### config.mk
export PLATFORM = ihp-sg13g2
export DESIGN_NAME = fir_mac_sequencer_flat
export DESIGN_NICKNAME = d
export VERILOG_FILES = /design/src/rtl/fir_mac_sequencer_if.sv /design/src/rtl/fir_mac_sequencer.sv /design/src/flat_wrapper.sv
export SDC_FILE = /design/constraint.sdc
export NUM_CORES = 1
export LEC_CHECK = 0
export BUFFER_PORTS_ARGS = -buffer_cell sg13g2_buf_2
export CELL_PAD_IN_SITES_DETAIL_PLACEMENT = 2
export CELL_PAD_IN_SITES_GLOBAL_PLACEMENT = 2
export CORE_MARGIN = 20
export CORE_UTILIZATION = 35
export CTS_CLUSTER_DIAMETER = 60
export DETAILED_ROUTE_END_ITERATION = 8
export PLACE_DENSITY_LB_ADDON = 0.1
export SYNTH_ARGS = -nofsm -noshare
export SYNTH_HDL_FRONTEND = slang
export SYNTH_SLANG_ARGS = --single-unit
### constraint.sdc
create_clock -name clk -period 21.4 [get_ports clk]
set_input_delay 2.14 -clock clk [delete_from_list [all_inputs] [get_ports clk]]
set_output_delay 2.14 -clock clk [all_outputs]
set_load 0.005 [all_outputs]
### src/rtl/fir_mac_sequencer_if.sv
// Sample/coefficient/result bundle between the FIR sequencer, its sample source,
// the coefficient store and the DAC path.
interface fir_mac_sequencer_if #(
  parameter int NTaps      = 9,
  parameter int DataWidth  = 12,
  parameter int CoeffWidth = 12
);
  localparam int AddrWidth = $clog2(NTaps);

  logic                         start;
  logic signed [DataWidth-1:0]  x;
  logic                         symCoeffs;
  logic                         lock;
  logic [AddrWidth-1:0]         coeffAddr;
  logic signed [CoeffWidth-1:0] coeffData;
  logic                         busy;
  logic                         done;
  logic signed [DataWidth-1:0]  y;
  logic                         overrun;

  modport master (
    output start, x, symCoeffs, lock, coeffData,
    input  coeffAddr, busy, done, y, overrun
  );

  modport slave (
    input  start, x, symCoeffs, lock, coeffData,
    output coeffAddr, busy, done, y, overrun
  );
endinterface

### src/rtl/fir_mac_sequencer.sv
// Time-multiplexed FIR controller: circular sample delay line plus one MAC per clock,
// with optional symmetric pre-add and a lock bypass that passes samples straight through.
module fir_mac_sequencer #(
  parameter int NTaps      = 9,
  parameter int DataWidth  = 12,
  parameter int CoeffWidth = 12
) (
  input logic                clk,
  input logic                resetN,
  fir_mac_sequencer_if.slave bus
);
  localparam int AddrWidth = $clog2(NTaps);
  localparam int OpWidth   = DataWidth + 1;
  localparam int ProdWidth = OpWidth + CoeffWidth;
  localparam int AccWidth  = DataWidth + CoeffWidth + AddrWidth + 1;
  localparam logic [AddrWidth:0]          TapsWide  = (AddrWidth+1)'(NTaps);
  localparam logic [AddrWidth:0]          OneWide   = (AddrWidth+1)'(1);
  localparam logic [AddrWidth-1:0]        LastFull  = AddrWidth'(NTaps - 1);
  localparam logic [AddrWidth-1:0]        LastSym   = AddrWidth'((NTaps + 1) / 2 - 1);
  localparam logic [AddrWidth-1:0]        MidTap    = AddrWidth'((NTaps - 1) / 2);
  localparam bit                          OddTaps   = (NTaps % 2) == 1;
  localparam logic signed [AccWidth-1:0]  RoundBias = AccWidth'(2 ** (CoeffWidth - 2));
  localparam logic signed [AccWidth-1:0]  SatMax    = AccWidth'(2 ** (DataWidth - 1) - 1);
  localparam logic signed [AccWidth-1:0]  SatMin    = ~SatMax;

  typedef enum logic [1:0] {ST_IDLE, ST_MAC, ST_ROUND, ST_DONE} state_t;

  state_t                       state_r, state_n;
  logic signed [DataWidth-1:0]  line_r [NTaps];
  logic [AddrWidth-1:0]         head_r;
  logic [AddrWidth-1:0]         k_r;
  logic signed [AccWidth-1:0]   acc_r;
  logic                         sym_r, lock_r;
  logic                         busy_r, done_r, overrun_r;
  logic signed [DataWidth-1:0]  y_r;

  logic [AddrWidth-1:0]         head_next_s, near_idx_s, far_idx_s;
  logic signed [DataWidth-1:0]  near_s, far_s;
  logic signed [OpWidth-1:0]    operand_s;
  logic signed [ProdWidth-1:0]  product_s;
  logic signed [AccWidth-1:0]   rounded_s;
  logic signed [DataWidth-1:0]  result_s;
  logic                         accept_s, last_k_s, fold_s;

  function automatic logic [AddrWidth-1:0] wrap_idx(input logic [AddrWidth:0] raw);
    if (raw >= TapsWide) return AddrWidth'(raw - TapsWide);
    else return raw[AddrWidth-1:0];
  endfunction

  function automatic logic signed [DataWidth-1:0] saturate(input logic signed [AccWidth-1:0] v);
    if (v > SatMax) return SatMax[DataWidth-1:0];
    else if (v < SatMin) return SatMin[DataWidth-1:0];
    else return v[DataWidth-1:0];
  endfunction

  // Tap addressing, symmetric pre-add, MAC product and final rounding.
  always_comb begin
    head_next_s = wrap_idx({1'b0, head_r} + OneWide);
    // age k sits k slots behind head; its mirror age NTaps-1-k sits k+1 slots ahead
    near_idx_s  = wrap_idx({1'b0, head_r} + TapsWide - {1'b0, k_r});
    far_idx_s   = wrap_idx({1'b0, head_r} + {1'b0, k_r} + OneWide);
    near_s      = line_r[near_idx_s];
    far_s       = line_r[far_idx_s];
    fold_s      = sym_r && !(OddTaps && (k_r == MidTap));
    if (fold_s) operand_s = OpWidth'(near_s) + OpWidth'(far_s);
    else operand_s = OpWidth'(near_s);
    product_s   = ProdWidth'(operand_s) * ProdWidth'(bus.coeffData);
    rounded_s   = (acc_r + RoundBias) >>> (CoeffWidth - 1);
    if (lock_r) result_s = line_r[head_r];
    else result_s = saturate(rounded_s);
    accept_s    = bus.start && (state_r == ST_IDLE);
    if (sym_r) last_k_s = (k_r == LastSym);
    else last_k_s = (k_r == LastFull);
  end

  // Next-state logic; a locked sample skips the MAC pass and goes straight to ROUND.
  always_comb begin
    state_n = state_r;
    case (state_r)
      ST_IDLE: begin
        if (bus.start) state_n = bus.lock ? ST_ROUND : ST_MAC;
        else state_n = ST_IDLE;
      end
      ST_MAC: begin
        if (last_k_s) state_n = ST_ROUND;
        else state_n = ST_MAC;
      end
      ST_ROUND: state_n = ST_DONE;
      ST_DONE:  state_n = ST_IDLE;
      default:  state_n = ST_IDLE;
    endcase
  end

  // State register, delay line, accumulator and registered outputs.
  always_ff @(posedge clk) begin
    if (!resetN) begin
      state_r   <= ST_IDLE;
      for (int i = 0; i < NTaps; i++) line_r[i] <= '0;
      head_r    <= '0;
      k_r       <= '0;
      acc_r     <= '0;
      sym_r     <= 1'b0;
      lock_r    <= 1'b0;
      busy_r    <= 1'b0;
      done_r    <= 1'b0;
      overrun_r <= 1'b0;
      y_r       <= '0;
    end else begin
      state_r   <= state_n;
      busy_r    <= (state_n != ST_IDLE);
      done_r    <= (state_n == ST_DONE);
      overrun_r <= bus.start && (state_r != ST_IDLE);
      k_r       <= ((state_r == ST_MAC) && (state_n == ST_MAC)) ? k_r + AddrWidth'(1) : '0;
      if (accept_s) begin
        head_r              <= head_next_s;
        line_r[head_next_s] <= bus.x;
        sym_r               <= bus.symCoeffs;
        lock_r              <= bus.lock;
        acc_r               <= '0;
      end else if (state_r == ST_MAC) begin
        acc_r <= acc_r + AccWidth'(product_s);
      end
      if (state_r == ST_ROUND) y_r <= result_s;
    end
  end

  assign bus.coeffAddr = k_r;
  assign bus.busy      = busy_r;
  assign bus.done      = done_r;
  assign bus.y         = y_r;
  assign bus.overrun   = overrun_r;
endmodule

### src/flat_wrapper.sv
// flat-port wrapper written by rule: the top's interface ports become plain ports
module fir_mac_sequencer_flat 
#(
  parameter int NTaps      = 9,
  parameter int DataWidth  = 12,
  parameter int CoeffWidth = 12
)
  (clk, resetN, bus_start, bus_x, bus_symCoeffs, bus_lock, bus_coeffData, bus_coeffAddr, bus_busy, bus_done, bus_y, bus_overrun);
  fir_mac_sequencer_if #(.NTaps(NTaps), .DataWidth(DataWidth), .CoeffWidth(CoeffWidth)) bus_i ();
  input logic clk;
  input logic resetN;
  input wire logic [$bits(bus_i.start)-1:0] bus_start;
  input wire logic [$bits(bus_i.x)-1:0] bus_x;
  input wire logic [$bits(bus_i.symCoeffs)-1:0] bus_symCoeffs;
  input wire logic [$bits(bus_i.lock)-1:0] bus_lock;
  input wire logic [$bits(bus_i.coeffData)-1:0] bus_coeffData;
  output wire logic [$bits(bus_i.coeffAddr)-1:0] bus_coeffAddr;
  output wire logic [$bits(bus_i.busy)-1:0] bus_busy;
  output wire logic [$bits(bus_i.done)-1:0] bus_done;
  output wire logic [$bits(bus_i.y)-1:0] bus_y;
  output wire logic [$bits(bus_i.overrun)-1:0] bus_overrun;
  assign bus_i.start = bus_start;
  assign bus_i.x = bus_x;
  assign bus_i.symCoeffs = bus_symCoeffs;
  assign bus_i.lock = bus_lock;
  assign bus_i.coeffData = bus_coeffData;
  assign bus_coeffAddr = bus_i.coeffAddr;
  assign bus_busy = bus_i.busy;
  assign bus_done = bus_i.done;
  assign bus_y = bus_i.y;
  assign bus_overrun = bus_i.overrun;
  fir_mac_sequencer #(.NTaps(NTaps), .DataWidth(DataWidth), .CoeffWidth(CoeffWidth)) u_core (.clk(clk), .resetN(resetN), .bus(bus_i));
endmodule
==> impl_summary.md <==
Status
The run finished, with violations left. The checks that failed: max-fanout violations.

Yosys
The post-synthesis instance total is 3582. sg13g2_nand2_1 is the most common cell in the netlist. Sorting the synthesized cells by how often they occur yields sg13g2_nand2_1 (439), sg13g2_o21ai_1 (344), sg13g2_nor2_1 (307).

The cell area that synthesis handed to floorplanning was 43700 sq um. The flip-flop and latch count after synthesis is 168. In the post-synthesis netlist, the biggest area contributors are sg13g2_dfrbpq_1 (19%), sg13g2_xnor2_1 (10%), sg13g2_nand2_1 (7.3%).

For this run, the register share of the synthesized area comes to 18.8%. The synthesized area per cell is 12.2 sq um. The total of warnings raised by yosys is 3. In this run, distinct cell masters in the synthesized netlist total 44. The cell type contributing the most total cell area after synthesis is sg13g2_dfrbpq_1. The top cell type by area accounts for 18.8% of the synthesized area. The dominant register cell in the synthesized netlist is sg13g2_dfrbpq_1.

STA
The final critical path takes up 46.9% of the cycle. The worst slack on hold paths is 0.313 ns. The transition time at the pin with the least slew margin is 1.31 ns. The max-slew violation count is 0.

The clock arrives with 0.0316 ns of skew. The relative slew slack is 47.8%. Setup slack on the critical path of the routed design comes to 11.35 ns. For the final routed database, the setup TNS stands at 0 ns. The clock period minus worst slack is 10.05 ns. Setup repair after global routing left no endpoint under its margin. The top achievable clock speed is 99.5 MHz.

The total count of hold-check failures in the final report is 0. The number of max-fanout violations in the final report was 1. The setup-violating endpoint count in the final report is 0.

Floorplanning
The initial core utilization is 35.6%. In this run the count of I/O pins placed on the die edge is 48. The number of well taps is 0. The die covers 155000 sq um.

The die is 393 microns wide. The height of the chip is 393 microns. The core box area is 123000 sq um. The floorplan has 92 rows.

Place
The congestion estimate from routability-driven global placement came to 0.504. The half-perimeter wire length of the detailed placement result is 110000 microns. The number of port buffers is 47. The pre-CTS setup slack is 11.61 ns.

Layout
Compared with the post-synthesis result, the final layout area differs by 2.48%. The proportion of layout cells with a drive suffix above 1 is 4.18%. The filler cell count in the final layout is 8843. The antenna cell count is 0. The count of nets after finishing is 3632.

Detailed routing
The wire length on Metal3 is 55400 microns. The starting DRC count in detailed routing is 1439. Dividing the detail-routed wire length by the instance count gives 36.1 microns. The total via count in the routed design is 24.7k. After detailed routing, the number of remaining DRC violations is 0. The amount of wire on Metal4 after detailed routing is 4100 microns. The number of detailed-routing iterations run before antenna repair is 6. The wire length reported by the detailed router is 130000 microns. The detailed router put a total of 70700 microns of wire on Metal2.

The via count normalized by instance count is 6.84. The residual antenna-violating net count after detailed routing is 0.

Worst setup path
The reg-to-reg startpoint is u_core.head_r[2]. The worst setup path is launched from a flop. The data arrival time of the critical path is 10.22 ns. The setup path with the least slack is of type flop to flop.

Counting stages on the worst path, the most repeated cell is sg13g2_a221oi_1. The highest cell delay on the worst timing path is 0.61 ns. The required time at the endpoint of the critical path is 21.57 ns.

The nature of the critical path endpoint is a flop. The slowest stage of the critical path belongs to the cell sg13g2_nor3_1. Among cell families on the critical path, the largest total delay comes from compound AO/OA/AOI/OAI gates. In this run the worst path has a maximum fanout of 8. For the worst flop-to-flop path, the logic depth is 44. The critical path starts at u_core.head_r[2]. The total number of cells along the worst setup path is 44.

The sum of buffers and inverters on the critical path is 3.

Clock network
The H-tree was split into 5 levels. The CTS buffer count is 49. TritonCTS built the clock tree. The later-pin clock latency in the skew report is 0.33 ns. The post-cts gate resize count is 0. The number of hold buffers added after CTS was 0. The number of buffers inserted by post-CTS setup repair is 0.

The clock-pin slew on the worst setup and hold paths is 0.02 ns. The clock passes through at most 3 buffers. The clock root buffer is sg13g2_buf_16.

The count of clock tree sinks is 168.

GRT
The first global-routing pass estimated 196000 microns of wire. The number of antenna violations at the first check in global routing is 0. The total congestion overflow after global routing is 0. The maximum number of pins on one net before global-route repair is 17. The total global routing track utilization is 10.8%. The number of global-route vias before repair is 25.9k.

Min path
The cell count of the worst hold path is 2. The worst hold path belongs to the class flop to flop. The startpoint identified for the worst hold timing path is u_core.bus.y[11].

Power
The worst voltage drop across the vdd grid is 1.58 mV. The leakage power of the design is 4930 nW. The power density relative to cell area is 36.5 nW/um^2.

Flow run
The tool flagged a number of max-cap violations equal to 0.
## per-layer routing
| metal | share of wire (%) | track usage [%] | up-vias |
|---|---|---|---|
| Metal5 | 0.12 | 0 | - |
| Metal1 | - | - | 12289 |
| Metal4 | 3.1 | 0.355 | 18 |
| Metal3 | 42 | 16.7 | 533 |
| Metal2 | 54 | 27.3 | 11844 |
## cell usage in the layout (no fill, tap or decap), drive strengths merged, types with 44 or more instances in the layout
cell type,n
mux4,51
dfrbpq,168
nand3,171
xnor2,302
o21ai,344
nor4,55
a22oi,90
buf,315
nand4,62
nor2b,49
mux2,59
a221oi,88
nand2b,75
nand2,446
or2,44
xor2,93
a21oi,233
tiehi,168
a21o,74
inv,123
nor2,314
nor3,85
and2,92
## worst paths after layout
check	endpoint	slack [ns]
worst min register to register	u_core.bus.y[11]	0.31
worst max-delay path	u_core.acc_r[28]	11.35
worst max register to register	u_core.acc_r[28]	11.35
worst min-delay path	u_core.bus.y[11]	0.31
## power breakdown
group,switching (mW),internal (mW)
Sequential,0.0140,0.446
Combinational,0.433,0.267
Clock,0.136,0.333
## worst min-delay path: cells and delay by family (launching register included)
| kind | cells | cell delay [ns] |
|---|---|---|
| flip-flops | 1 | 0.17 |
| AO/OA/AOI/OAI | 1 | 0.07 |
| AND/OR/NAND/NOR | 1 | 0.03 |
## flip-flops by register name, indices dropped and copies added (netlist names), 2 cells and up, named ones only
signal	count
u_core.state_r	2
u_core.bus.y	12
u_core.head_r	4
u_core.line_r	108
u_core.acc_r	29
u_core.bus.coeffAddr	4
## cells by family (layout without fill, tap and decap cells)
kind of cell,count (synthesis),after routing,synth area share [%]
and+or+nand+nor,1501,1501,30.1
muxes,110,110,6.91
DFF,168,168,18.8
other,1,168,0.0166
buffers and inverters,578,438,11.5
AOI/OAI and AO/OA,829,829,19.5
xor gates and xnor gates,395,395,13.1
## cell type report
type                            count  area, sq um  share of cell area, %
Clock inverter                      8         43.5                 0.0973
Sequential cell                   168         8230                   18.4
Tie cell                          168         1220                   2.72
Multi-Input combinational cell   2835        30400                   67.9
Clock buffer                       49         2220                   4.97
Timing Repair Buffer              266         2020                   4.50
Inverter                          115          631                   1.41
## stage by stage
step,util (%),power (mW),area (sq um),std cells
after floorplan,-,1.01,44900,3749
after global placement,34.6,1.13,42500,3552
after detailed placement,34.6,1.16,42500,3552
after CTS,36.5,1.64,44800,3609
after global routing,36.5,1.73,44800,3609
final,36.5,1.63,44800,3609
No activity file was read; power rests on OpenSTA's default activity.
